**config.mk**
```make
export PLATFORM = asap7
export DESIGN_NAME = uart_rx_core
export DESIGN_NICKNAME = d
export VERILOG_FILES = /design/src/rtl/uart_pkg.sv /design/src/rtl/uart_rx_sync.sv /design/src/rtl/uart_rx_core.sv
export SDC_FILE = /design/constraint.sdc
export NUM_CORES = 1
export LEC_CHECK = 0
export BUFFER_PORTS_ARGS = -buffer_cell BUFx2_ASAP7_75t_R
export CAP_MARGIN = 5
export CORE_ASPECT_RATIO = 1.75
export CORE_MARGIN = 1
export CORE_UTILIZATION = 45
export CORNER = BC
export CTS_CLUSTER_SIZE = 28
export DETAILED_ROUTE_END_ITERATION = 12
export HOLD_SLACK_MARGIN = 12.0
export PLACE_DENSITY = 0.75
export SLEW_MARGIN = 20
export SYNTH_ARGS = -nofsm -noshare
export SYNTH_HDL_FRONTEND = slang
export SYNTH_SLANG_ARGS = --single-unit
```
**constraint.sdc**
```tcl
# times in ps, capacitances in fF
create_clock -name clk -period 270 [get_ports clk]
set_input_delay 27 -clock clk [delete_from_list [all_inputs] [get_ports clk]]
set_output_delay 27 -clock clk [all_outputs]
set_load 5 [all_outputs]
```
**src/rtl/uart_pkg.sv**
```systemverilog
// Shared UART definitions: receive FSM state encoding, oversampling
// constants, default frame width and a 2-of-3 majority helper.
package uart_pkg;

  typedef enum logic [1:0] {
    IDLE,
    START,
    DATA,
    STOP
  } rx_state_t;

  localparam int unsigned OVERSAMPLE = 16;
  localparam int unsigned MID_TICK   = 8;
  localparam int unsigned LAST_TICK  = 15;
  localparam int unsigned DATA_BITS  = 8;

  function automatic logic maj3(input logic a, input logic b, input logic c);
    return (a & b) | (a & c) | (b & c);
  endfunction

endpackage

```
**src/rtl/uart_rx_sync.sv**
```systemverilog
// Two-flop synchronizer for an asynchronous single-bit input.
// Ports: clk, rst_n (async active-low), d (async in), q (synchronized out).
// RESET_VAL sets the value both flops take in reset.
module uart_rx_sync #(
  parameter logic RESET_VAL = 1'b1
) (
  input  logic clk,
  input  logic rst_n,
  input  logic d,
  output logic q
);

  logic meta;

  always_ff @(posedge clk or negedge rst_n) begin
    if (!rst_n) begin
      meta <= RESET_VAL;
      q    <= RESET_VAL;
    end else begin
      meta <= d;
      q    <= meta;
    end
  end

endmodule

```
**src/rtl/uart_rx_core.sv**
```systemverilog
// UART receiver: 16x oversampled start/data/stop framing with 2-of-3
// majority voting at ticks 7/8/9, LSB-first deserialization and a
// one-entry output register with valid/ack handshake.
// Ports:
//   clk, rst_n       clock, async active-low reset
//   en_rx            16x baud strobe
//   ser_in           async serial line (idles high)
//   dout_byte/valid  holding register and its full flag
//   dout_ack         consumer takes the byte (only when valid)
//   frame_err        1-cycle pulse, stop bit sampled low
//   overrun_err      1-cycle pulse, byte completed while register full
//   rx_busy          FSM not in IDLE
module uart_rx_core
  import uart_pkg::*;
#(
  parameter int unsigned OVERSAMPLE = uart_pkg::OVERSAMPLE,
  parameter int unsigned DATA_BITS  = uart_pkg::DATA_BITS
) (
  input  logic                 clk,
  input  logic                 rst_n,
  input  logic                 en_rx,
  input  logic                 ser_in,
  output logic [DATA_BITS-1:0] dout_byte,
  output logic                 dout_valid,
  input  logic                 dout_ack,
  output logic                 frame_err,
  output logic                 overrun_err,
  output logic                 rx_busy
);

  localparam int unsigned TICK_W = $clog2(OVERSAMPLE);
  localparam int unsigned BIT_W  = $clog2(DATA_BITS);

  localparam logic [TICK_W-1:0] T_S0   = TICK_W'(MID_TICK - 1);
  localparam logic [TICK_W-1:0] T_S1   = TICK_W'(MID_TICK);
  localparam logic [TICK_W-1:0] T_S2   = TICK_W'(MID_TICK + 1);
  localparam logic [TICK_W-1:0] T_LAST = TICK_W'(LAST_TICK);
  localparam logic [BIT_W-1:0]  B_LAST = BIT_W'(DATA_BITS - 1);

  rx_state_t             state, state_nxt;
  logic                  line;
  logic [TICK_W-1:0]     tick;
  logic [BIT_W-1:0]      bit_idx;
  logic [DATA_BITS-1:0]  shreg;
  logic [1:0]            samp;
  logic                  bit_q;
  logic                  vote;
  logic                  deliver;
  logic                  fe_nxt;

  uart_rx_sync #(.RESET_VAL(1'b1)) u_sync (
    .clk   (clk),
    .rst_n (rst_n),
    .d     (ser_in),
    .q     (line)
  );

  // Third sample is the live line at tick 9; STOP decides on it directly.
  assign vote    = maj3(samp[0], samp[1], line);
  assign rx_busy = (state != IDLE);

  always_ff @(posedge clk or negedge rst_n) begin
    if (!rst_n) state <= IDLE;
    else        state <= state_nxt;
  end

  always_comb begin
    state_nxt = state;
    deliver   = 1'b0;
    fe_nxt    = 1'b0;
    if (en_rx) begin
      unique case (state)
        IDLE:  if (!line) state_nxt = START;
        START: if (tick == T_LAST) state_nxt = bit_q ? IDLE : DATA;
        DATA:  if (tick == T_LAST && bit_idx == B_LAST) state_nxt = STOP;
        STOP: begin
          if (tick == T_S2) begin
            state_nxt = IDLE;
            deliver   = vote;
            fe_nxt    = !vote;
          end
        end
        default: state_nxt = IDLE;
      endcase
    end
  end

  always_ff @(posedge clk or negedge rst_n) begin
    if (!rst_n) begin
      tick    <= '0;
      bit_idx <= '0;
      shreg   <= '0;
      samp    <= '0;
      bit_q   <= 1'b0;
    end else if (en_rx) begin
      if (state == IDLE) tick <= '0;
      else               tick <= tick + 1'b1;

      if (state != IDLE) begin
        if (tick == T_S0) samp[0] <= line;
        if (tick == T_S1) samp[1] <= line;
        if (tick == T_S2) bit_q   <= vote;
      end

      if (state == START) bit_idx <= '0;
      if (state == DATA && tick == T_LAST) begin
        bit_idx <= bit_idx + 1'b1;
        shreg   <= {bit_q, shreg[DATA_BITS-1:1]};
      end
    end
  end

  always_ff @(posedge clk or negedge rst_n) begin
    if (!rst_n) begin
      dout_byte   <= '0;
      dout_valid  <= 1'b0;
      frame_err   <= 1'b0;
      overrun_err <= 1'b0;
    end else begin
      frame_err   <= fe_nxt;
      overrun_err <= deliver && dout_valid && !dout_ack;
      if (deliver && (!dout_valid || dout_ack)) begin
        dout_byte  <= shreg;
        dout_valid <= 1'b1;
      end else if (dout_ack && dout_valid) begin
        dout_valid <= 1'b0;
      end
    end
  end

endmodule

```
* After elaboration in Yosys (flattened, before gate mapping) *
Index checks and enable logic that the tools add are counted.

operators by class
  $add $sub $neg = 2
  eq/ne operators = 12
  multiplexer cells = 17
  bitwise logic cells = 5
  reductions and logical operators = 20

operators with widths
  operator             number
  $eq 4x4->1 const B   3
  $mux 2               5
  $reduce_and 3->1     3
  $mux 1               8
  $ne 2x2->1 const B   4
  $pmux 2 s4           1
  $logic_and 1x1->1    6
  $mux 3               2
  $reduce_bool 2->1    3
  $reduce_and 5->1     1
  $add 4x1->4 const B  1
  $eq 2x2->1 const B   2
  $eq 4x3->1 const B   1
  $mux 4               1
  $reduce_and 2->1     2
  $add 3x1->3 const B  1
  $and 1x1->1          3
  $eq 3x3->1 const B   1
  $logic_not 1->1      3
  $eq 2x1->1 const B   1
  $logic_not 2->1      1
  $or 1x1->1           2
  $logic_or 1x1->1     1

storage, ports and cells
  register bits = 33
  input port bits = 5
  output and inout port bits = 12
  logic and storage cells = 69

* Longest topological paths before layout *
Gate-level depths: netlist (run 1).

  depth after elaboration = 8
  depth in mapped cells = 6
  depth with buffers taken out = 4

* Cells and area by module *
Synthesis (run 1) repeated with hierarchy kept, for this count alone.

second synthesis, totals
  cells, all modules = 169
  area total of the unflattened synthesis = 24.305 um^2

modules (own cells, without submodules)
  module        times used  cells each  area an instance (um^2)  seq. area each (um^2)
  uart_rx_core  1           164         23.357                   11.751
  uart_rx_sync  1           5           0.948                    0.758

* Worst setup path before layout (run 1) *
OpenSTA, ideal clock, no wires.

  kind = flip-flop to flip-flop
  start point = reg tick[1]
  end point = reg bit_idx[1]
  setup time = 15.7 ps
  arrival = 161.4 ps
  required time = 254.3 ps
  setup slack = 92.8 ps
  cell stages (with the launch flop) = 7
  buffers on the path = 2
  clock period less this slack = 177.2 ps
  cell sequence = DFFASRHQNx1 BUFx6f OR5x1 BUFx6f OR3x1 OA21x2 OAI22x1

on the way
  word-level cells in the longest chain between the ends = 4
  elaborated cells between the ends (all ways) = 5
  those cells by class = eq/ne (1); mux (1); reduce/logical (3)

RTL lines
  what                         line                 RTL
  start, declared              uart_rx_core.sv:42   logic [TICK_W-1:0] tick;
  start signal, assigned       uart_rx_core.sv:97   else tick <= tick + 1'b1;
  $eq 4x4->1 (*)               uart_rx_core.sv:106  if (state == DATA && tick == T_LAST) begin
  $logic_and 1x1->1 (*)        uart_rx_core.sv:106
  $reduce_bool 2->1 (no line)  --
  $reduce_and 2->1 (no line)   --
  end signal, assigned         uart_rx_core.sv:107  bit_idx <= bit_idx + 1'b1;
  end, declared                uart_rx_core.sv:43   logic [BIT_W-1:0] bit_idx;

Mark *: on every way between the ends. The rest lies on a longest branch, timed or not.
A chain may end at the register's enable or synchronous reset.

* Final worst setup path (run 1) *
  start point = reg tick[0]
  end point = reg bit_idx[2]

Same word-level chain as after synthesis.

==> impl_metrics.toml, run 1 <==
[status]
status = "completed"

[hold_path]
holdCritPathClass = "input port to asynchronous set/reset pin"

[timing]
layout_setup_ws_ps = 57.9
maxSlewHeadroom_pct = 66.9
rsz0062_at_grt = "no"
tightest_slew_ps = 106
report.final.slew_viol_count = 0
fin_crit_ps = 212
final.setup.tns_ps = 0
clock.fmax_ghz = 4.72
finalCritPeriodShare_pct = 78.5
clock-skew-final_ps = 3.99
setup_viol = 0
final-hold-violation-count = 0

[clock_tree]
htreeDepth = 2
cts_buffer_depth = 2
post-cts-setup-buffers = 0
cts_tree = "built"
cts_buffers = 5
clk_latency_ps = 38
cts-root-buf = "BUFx2"
cts.sinks = 33
cts.clk_slew.worst_paths_ps = 21

[route]
drt-initial-drc-count = 28
vias = 1649
drt.antenna.violating_nets = 0
wire_per_inst_um = 1.43
drc = 0
viasPerCell = 5.67
wl_um = 415
drtPass1Iterations = 2

[power_and_ir_drop]
vdd_ir_drop_max_uv = 7830
power_density_nw_per_um2 = 16900
leakage_nw = 13.5

[setup_path]
end_kind = "flip-flop"
crit_required_ps = 302
cpMaxStageDelayCell = "DFFASRHQNx1"
worstSetupPathType = "flip-flop to flip-flop"
critPathLaunchType = "flip-flop"
cp_max_fo = 12
r2r-start = "tick[0]$_DFFE_PN0P_"
cp_slowest_stage_delay_ps = 65
cp_cell_sequence = "OR5x1 -> NOR2x1 -> OA21x2 -> OAI22x1"
crit_path_start = "tick[0]$_DFFE_PN0P_"
crit_arrival_ps = 244

[global_route]
grt_use_total_pct = 6.02
first_global_vias = 1544
grt_max_degree = 34
grt.busiest_layer = "M3"
m3_usage_pct = 14.7
grt_pass1_wl_um = 676
grt_overflow = 0
grtUsagem4_pct = 1.84
gr-usage-m2_pct = 9.82

[placement]
port_buffers = 16
dpl_cell_area_um2 = 28.2
gp_congestion = 0.498
dp_hpwl_um = 315
place_worst_setup_slack_ps = 63.8

[cells_and_area]
layout.nets = 225
finalInstanceArea_um2 = 29.2
layout_common_cells = "DFFASRHQNx1, TIEHIx1, INVx1"
drive_gt1_share_pct = 28.5
fin_util_pct = 56.2
diodes = 0
area_delta_synth_final_pct = 19.5

[yosys]
ys_ff_latch = 33
netlist_area_um2 = 24.5
synth_top_area_share_pct = 51.1
ys_warn_count = 1
synth.distinct_cells = 30
synth.avg_cell_area_um2 = 0.146
yosys-top-cells-area = "DFFASRHQNx1, OA21x2, INVx1"
yosys.area.top_type = "DFFASRHQNx1"
synthCells = 168
ys_seq_area_share_pct = 51.1

[die]
start_util_pct = 47.0
die-area_um2 = 89.1
rows = 35
die_y_um = 11.8
ios = 17
die_x_um = 7.58
core_area_um2 = 52.1

[run]
maxCapViolations = 0
-- stage by stage --
step	std cells	hold slack (ps)	power (mW)
floorplan	200	1.21	0.375
global placement	278	28.1	0.384
detailed placement	278	28.1	0.385
CTS	291	17.4	0.495
global route	291	16.6	0.513
finish	291	15.6	0.494
-- path summary, 6_finish.rpt --
check,slack (ps),depth (start not counted),endpoint
max in group asynchronous,210,2,u_sync.meta$_DFF_PN1_
min reg2reg,32,1,u_sync.q$_DFF_PN1_
max reg2reg,58,4,bit_idx[2]$_DFFE_PN0P_
min in group clk,21,4,dout_valid$_DFFE_PN0P_
min,16,2,bit_idx[0]$_DFFE_PN0P_
max,58,4,bit_idx[2]$_DFFE_PN0P_
-- kinds of logic (layout without fill, tap and decap cells) --
group / after synthesis / after routing / share of synthesized area (%)
simple gates: 57 / 57 / 23.7
buf+inv: 41 / 62 / 9.71
compound gates: 35 / 35 / 14.8
flops: 33 / 33 / 51.1
fa+ha+maj: 1 / 1 / 0.536
other cells: 1 / 33 / 0.179
-- routing by layer --
metal / share of wire, % / routed length (um)
M5: 3.9 / 16
M2: 30 / 123
M6: 0 / 0
M7: 0 / 0
M3: 60 / 249
M4: 6.3 / 26
-- cell usage after synthesis --
cell type	count
OA211x2	1
AND3x1	4
AOI21x1	2
INVx1	32
OA21x2	20
AND5x2	1
MAJx2	1
BUFx3	1
OAI21x1	1
AO21x1	8
AND2x2	3
OR4x2	1
BUFx6f	3
AND4x1	1
NAND2x1	12
OR3x4	2
TIEHIx1	1
AND4x2	1
OR2x4	2
OR4x1	1
BUFx2	3
OR3x1	10
OR5x1	10
OAI22x1	2
DFFASRHQNx1	33
AND5x1	3
BUFx4f	2
OR2x2	1
AO32x1	1
NOR2x1	5
-- worst max-delay path: cells and delay by family (launching register included) --
family | cells | cell delay (ps)
flops | 1 | 65
simple gates | 2 | 103
compound gates | 2 | 36
-- power by group --
part           internal, mW  switching (mW)  total [mW]
Clock                0.0481          0.0620       0.110
Combinational        0.0741           0.102       0.176
Sequential            0.168          0.0395       0.208
-- sequential cells by signal (all words and copies together), names as in the netlist --
register,flops
samp,2
shreg,8
u_sync.meta,1
frame_err,1
dout_valid,1
overrun_err,1
state,2
dout_byte,8
tick,4
bit_idx,3
bit_q,1
u_sync.q,1
-- layout make-up --
class,instances,area [um2]
clock inverter,1,0.0729
tie,33,1.44
tap,70,2.04
clock buffer,7,0.612
inverter,32,1.40
multi-input combinational,93,9.55
sequential,33,12.5
fill,281,22.8
timing repair buffer,22,1.62
-- timing repair --
action	in CTS	in global routing
endpoints found under the hold margin	34	0
resized for setup	0	0
hold buffers	5	0
Power figures use the tool's default switching activity.
==> run 2, diff against run 1 <==
--- a/config.mk
+++ b/config.mk
@@ -5,6 +5,7 @@
 export SDC_FILE = /design/constraint.sdc
 export NUM_CORES = 1
 export LEC_CHECK = 0
+export ABC_AREA = 1
 export BUFFER_PORTS_ARGS = -buffer_cell BUFx2_ASAP7_75t_R
 export CAP_MARGIN = 5
 export CORE_ASPECT_RATIO = 1.75
==> constraint.sdc (replaced) <==
# times in ps, capacitances in fF
create_clock -name clk -period 212 [get_ports clk]
set_input_delay 21.2 -clock clk [delete_from_list [all_inputs] [get_ports clk]]
set_output_delay 21.2 -clock clk [all_outputs]
set_load 5 [all_outputs]
==> impl_metrics.toml, run 2 <==
[route]
viasPerCell = 5.01
m4_length_um = 23
drc = 0
drt.antenna.violating_nets = 0
wl_um = 342
m3_length_um = 186
wl_m2_um = 119
drtPass1Iterations = 2
wire_per_inst_um = 1.16
vias = 1484
drt-initial-drc-count = 38

[timing]
fin_crit_ps = 194
clock.fmax_ghz = 5.16
final.setup.tns_ps = 0
maxSlewHeadroom_pct = 73.7
final-hold-violation-count = 0
finalCritPeriodShare_pct = 91.5
report.final.slew_viol_count = 0
setup_viol = 0
tightest_slew_ps = 84.1
clock-skew-final_ps = 3.57
rsz0062_at_grt = "no"

[power_and_ir_drop]
power_density_nw_per_um2 = 22100
leakage_nw = 14.7
vdd_ir_drop_max_uv = 9520
power_uw = 677

[yosys]
yosys-top-cells-area = "DFFASRHQNx1, OAI21x1, NOR2x1"
synthTopCellsByCount = "DFFASRHQNx1, OAI21x1, INVx1"
synth.avg_cell_area_um2 = 0.155
ys_dominant_reg_cell = "DFFASRHQNx1"
netlist_area_um2 = 25.1
synth_top_area_share_pct = 49.8
async_flop_share_pct = 100
ys_warn_count = 1
synth.distinct_cells = 27
yosys.area.top_type = "DFFASRHQNx1"
ys_ff_latch = 33
synth_most_common_cell = "DFFASRHQNx1"
ys_seq_area_share_pct = 49.8
synthCells = 162

[global_route]
grt_overflow = 0
m3_usage_pct = 11.0
first_global_vias = 1401
grt_pass1_wl_um = 603
gr-usage-m2_pct = 10.5
grtUsagem4_pct = 1.82
grt_max_degree = 26
grt.busiest_layer = "M3"
grt_use_total_pct = 5.27

[setup_path]
crit_arrival_ps = 220
reg2reg_depth = 7
r2r-start = "tick[0]$_DFFE_PN0P_"
end_kind = "flip-flop"
cp_max_fo = 12
rr_endpoint = "shreg[7]$_DFFE_PN0P_"
regToRegSetupSlack_ps = 18
critPathLaunchType = "flip-flop"
crit_required_ps = 238
worstSetupPathType = "flip-flop to flip-flop"
crit_path_start = "tick[0]$_DFFE_PN0P_"

[clock_tree]
htreeDepth = 2
clk_latency_ps = 38
cts_tree = "built"
post-cts-setup-buffers = 0
cts_buffer_depth = 2
cts.sinks = 33
cts_buffers = 5
cts.clk_slew.worst_paths_ps = 24
cts-root-buf = "BUFx2"

[cells_and_area]
fin_util_pct = 56.2
layout.nets = 228
diodes = 0
layout_common_cells = "DFFASRHQNx1, TIEHIx1, BUFx2"
drive_gt1_share_pct = 29.5
area_delta_synth_final_pct = 22.2
biggestRegsByFlops = "dout_byte (8), shreg (8), tick (4)"

[die]
core_area_um2 = 54.6
die-area_um2 = 90.8
die_y_um = 11.9
rows = 36
start_util_pct = 46.0
die_x_um = 7.65
ios = 17

[placement]
gp_congestion = 0.480
port_buffers = 16
dp_hpwl_um = 263

[run]
maxCapViolations = 0

[hold_path]
holdCritPathClass = "input port to asynchronous set/reset pin"

[status]
status = "completed"
==> run 2: where the power goes <==
group / leakage [nW] / internal [mW] / switching (mW) / total [mW]
registers: 3.69 / 0.222 / 0.0402 / 0.262
logic: 10.5 / 0.0977 / 0.164 / 0.261
clock network: 0.544 / 0.0687 / 0.0846 / 0.153
total: 14.7 / 0.388 / 0.288 / 0.677
==> run 2: worst max-delay path by stage <==
| stage | depth (start not counted) | to |
|---|---|---|
| final | 7 | shreg[7]$_DFFE_PN0P_ |
| after global routing | 7 | shreg[7]$_DFFE_PN0P_ |
| after CTS | 7 | shreg[7]$_DFFE_PN0P_ |
| after detailed placement | 7 | shreg[7]$_DFFE_PN0P_ |
| after global placement | 7 | shreg[7]$_DFFE_PN0P_ |
| after floorplan | 6 | dout_byte[7]$_DFFE_PN0P_ |
==> run 2: per-stage QoR <==
step	std cells	hold slack [ps]	worst slack [ps]	area (um2)
final	296	14.2	18.1	30.7
after global routing	296	13.3	12.1	30.7
after CTS	296	13.6	19.0	30.7
after detailed placement	281	22.4	22.7	29.4
after global placement	281	22.3	24.9	29.4
after floorplan	194	-4.59	37.2	26.5
==> run 2: timing repair <==
action,4_1_cts,5_1_grt
resized for setup,0,0
endpoints found under the hold margin,33,0
hold buffers,7,0
==> run 2: cell type report <==
type / count / area, um2
Clock buffer: 6 / 0.598
Clock inverter: 2 / 0.146
Fill cell: 321 / 23.9
Inverter: 27 / 1.36
Multi-Input combinational cell: 97 / 10.6
Sequential cell: 33 / 12.5
Tap cell: 72 / 2.10
Tie cell: 33 / 1.44
Timing Repair Buffer: 26 / 1.94
==> run 2: worst max-delay path, stage by stage (launching register included) <==
cell and delay [ps]:
DFFASRHQNx1 60, NOR2x2 19, NAND2x2 16, INVx4 7
NAND2x2 18, NOR2x2 31, NOR2x1 12, AO21x2 14
==> run 2: per-layer routing <==
metal | part of all wire, % | vias to the layer above
M1 | - | 601
M2 | 35 | 828
M3 | 54 | 44
M4 | 6.7 | 11
M5 | 3.8 | 0
M6 | 0 | 0
M7 | 0 | -
==> run 2: kinds of logic (layout without fill, tap and decap cells) <==
family	count (synthesis)	count (layout)	share of synthesized area (%)
AND/OR/NAND/NOR	45	45	18.6
AO/OA/AOI/OAI	49	49	21.8
other	1	33	0.174
adder cells (fa/ha/maj)	1	1	0.523
buffers and inverters	31	61	7.78
flip-flops	33	33	49.8
XOR/XNOR	2	2	1.28
==> run 3, diff against run 2 <==
--- a/config.mk
+++ b/config.mk
@@ -10,12 +10,12 @@
 export CAP_MARGIN = 5
 export CORE_ASPECT_RATIO = 1.75
 export CORE_MARGIN = 1
-export CORE_UTILIZATION = 45
+export CORE_UTILIZATION = 40
 export CORNER = BC
 export CTS_CLUSTER_SIZE = 28
 export DETAILED_ROUTE_END_ITERATION = 12
 export HOLD_SLACK_MARGIN = 12.0
-export PLACE_DENSITY = 0.75
+export PLACE_DENSITY = 0.69
 export SLEW_MARGIN = 20
 export SYNTH_ARGS = -nofsm -noshare
 export SYNTH_HDL_FRONTEND = slang
==> impl_metrics.toml, run 3 (synthesis gave the netlist of run 2 again) <==
[die]
die_x_um = 7.99
core_area_um2 = 60.9
start_util_pct = 41.2
ios = 17
rows = 38
die-area_um2 = 99.7
die_y_um = 12.5

[placement]
gp_congestion = 0.482
dpl_cell_area_um2 = 29.6
port_buffers = 16
dp_hpwl_um = 274

[cells_and_area]
layout.nets = 228
fill_cells = 345
area_delta_synth_final_pct = 23.5
biggestRegsByFlops = "dout_byte (8), shreg (8), tick (4)"
layout_common_cells = "DFFASRHQNx1, TIEHIx1, BUFx2"
diodes = 0
finalInstanceArea_um2 = 31.0
fin_util_pct = 50.9
drive_gt1_share_pct = 29.5

[power_and_ir_drop]
power_uw = 707
leakage_nw = 14.9
vdd_ir_drop_max_uv = 3520
power_density_nw_per_um2 = 22800

[setup_path]
cp.buffers_inverters = 1
cp_slowest_stage_delay_ps = 60
worstSetupPathType = "flip-flop to flip-flop"
cp_max_fo = 12
cp_cell_sequence = "NOR2x2 -> NAND2x2 -> INVx4 -> NAND2x2 -> NOR2x2 -> NOR2x1 -> AO21x2"
critPathLaunchType = "flip-flop"
crit_family = "simple AND/OR/NAND/NOR gates"
crit_arrival_ps = 216
cpMaxStageDelayCell = "DFFASRHQNx1"
regToRegSetupSlack_ps = 22
end_kind = "flip-flop"
crit_required_ps = 238

[route]
drt-initial-drc-count = 17
vias = 1474
drtPass1Iterations = 2
wl_um = 349
wire_per_inst_um = 1.16
drc = 0
viasPerCell = 4.91
drt.antenna.violating_nets = 0

[global_route]
gr-usage-m2_pct = 8.87
grt.busiest_layer = "M3"
first_global_vias = 1473
grt_overflow = 0
grtUsagem4_pct = 1.71
grt_use_total_pct = 5.05
grt_pass1_wl_um = 626
m3_usage_pct = 11.3
grt_max_degree = 32

[clock_tree]
htreeDepth = 2
clk_latency_ps = 38
cts-root-buf = "BUFx2"
post-cts-setup-buffers = 0
cts_buffers = 5
cts_buffer_depth = 2
cts.sinks = 33
cts.clk_slew.worst_paths_ps = 21
cts_tree = "built"

[timing]
hold_ws_ps = 16.3
finalCritPeriodShare_pct = 89.8
report.final.slew_viol_count = 0
final.setup.tns_ps = 0
final-hold-violation-count = 0
clock.fmax_ghz = 5.25
clock-skew-final_ps = 3.20
setup_viol = 0
rsz0062_at_grt = "no"
fin_crit_ps = 190
maxSlewHeadroom_pct = 66.7
tightest_slew_ps = 107

[hold_path]
holdCritPathClass = "input port to flip-flop"

[run]
maxCapViolations = 0

[status]
status = "completed"
## run 3: layout make-up
class                   instances  area (um2)  share of cell area (%)
multi-input cells              97        10.6                    34.2
clock buffers                   8       0.948                    3.06
tie cells                      33        1.44                    4.65
flip-flops and latches         33        12.5                    40.3
repair buffers                 26        1.94                    6.25
well taps                      76        2.22                    7.15
inverters                      27        1.36                    4.37
## run 3: worst reg2reg max path: stages, from the launching register on
cell and delay, ps:
DFFASRHQNx1 60, NOR2x2 19, NAND2x2 16, INVx4 7, NAND2x2 18, NOR2x2 32, NOR2x1 13, AO21x2 14
## run 3: what timing repair did
action                                  in CTS  in global routing
endpoints found under the setup margin       0                  0
resized for setup                            0                  0
hold buffers                                 7                  0
hold endpoints to repair                    33                  0
## run 3: worst paths after layout
path,from,endpoint,depth (start not counted)
worst max-delay path,tick[0]$_DFFE_PN0P_,shreg[7]$_DFFE_PN0P_,7
min in group asynchronous,rst_n,tick[1]$_DFFE_PN0P_,3
worst max register to register,tick[0]$_DFFE_PN0P_,shreg[7]$_DFFE_PN0P_,7
worst min register to register,u_sync.meta$_DFF_PN1_,u_sync.q$_DFF_PN1_,1
worst min-delay path,ser_in,u_sync.meta$_DFF_PN1_,4
max in group asynchronous,rst_n,tick[0]$_DFFE_PN0P_,4
## run 3: stage by stage
step	instances	setup WS, ps
floorplan	194	37.2
global placement	285	25.6
detailed placement	285	22.9
finish	300	21.7
global route	300	13.9
CTS	300	20.7
## run 3: power breakdown
group          internal (mW)  switching, mW  total, mW
Sequential             0.222         0.0402      0.262
Clock                  0.105         0.0778      0.183
Combinational         0.0977          0.163      0.261
## run 3: routing by layer
metal / wire length (um) / vias to the layer above
M1: - / 601
M2: 117 / 818
M3: 197 / 42
M4: 19 / 13
M5: 14 / 0
M6: 0 / 0
M7: 0 / -
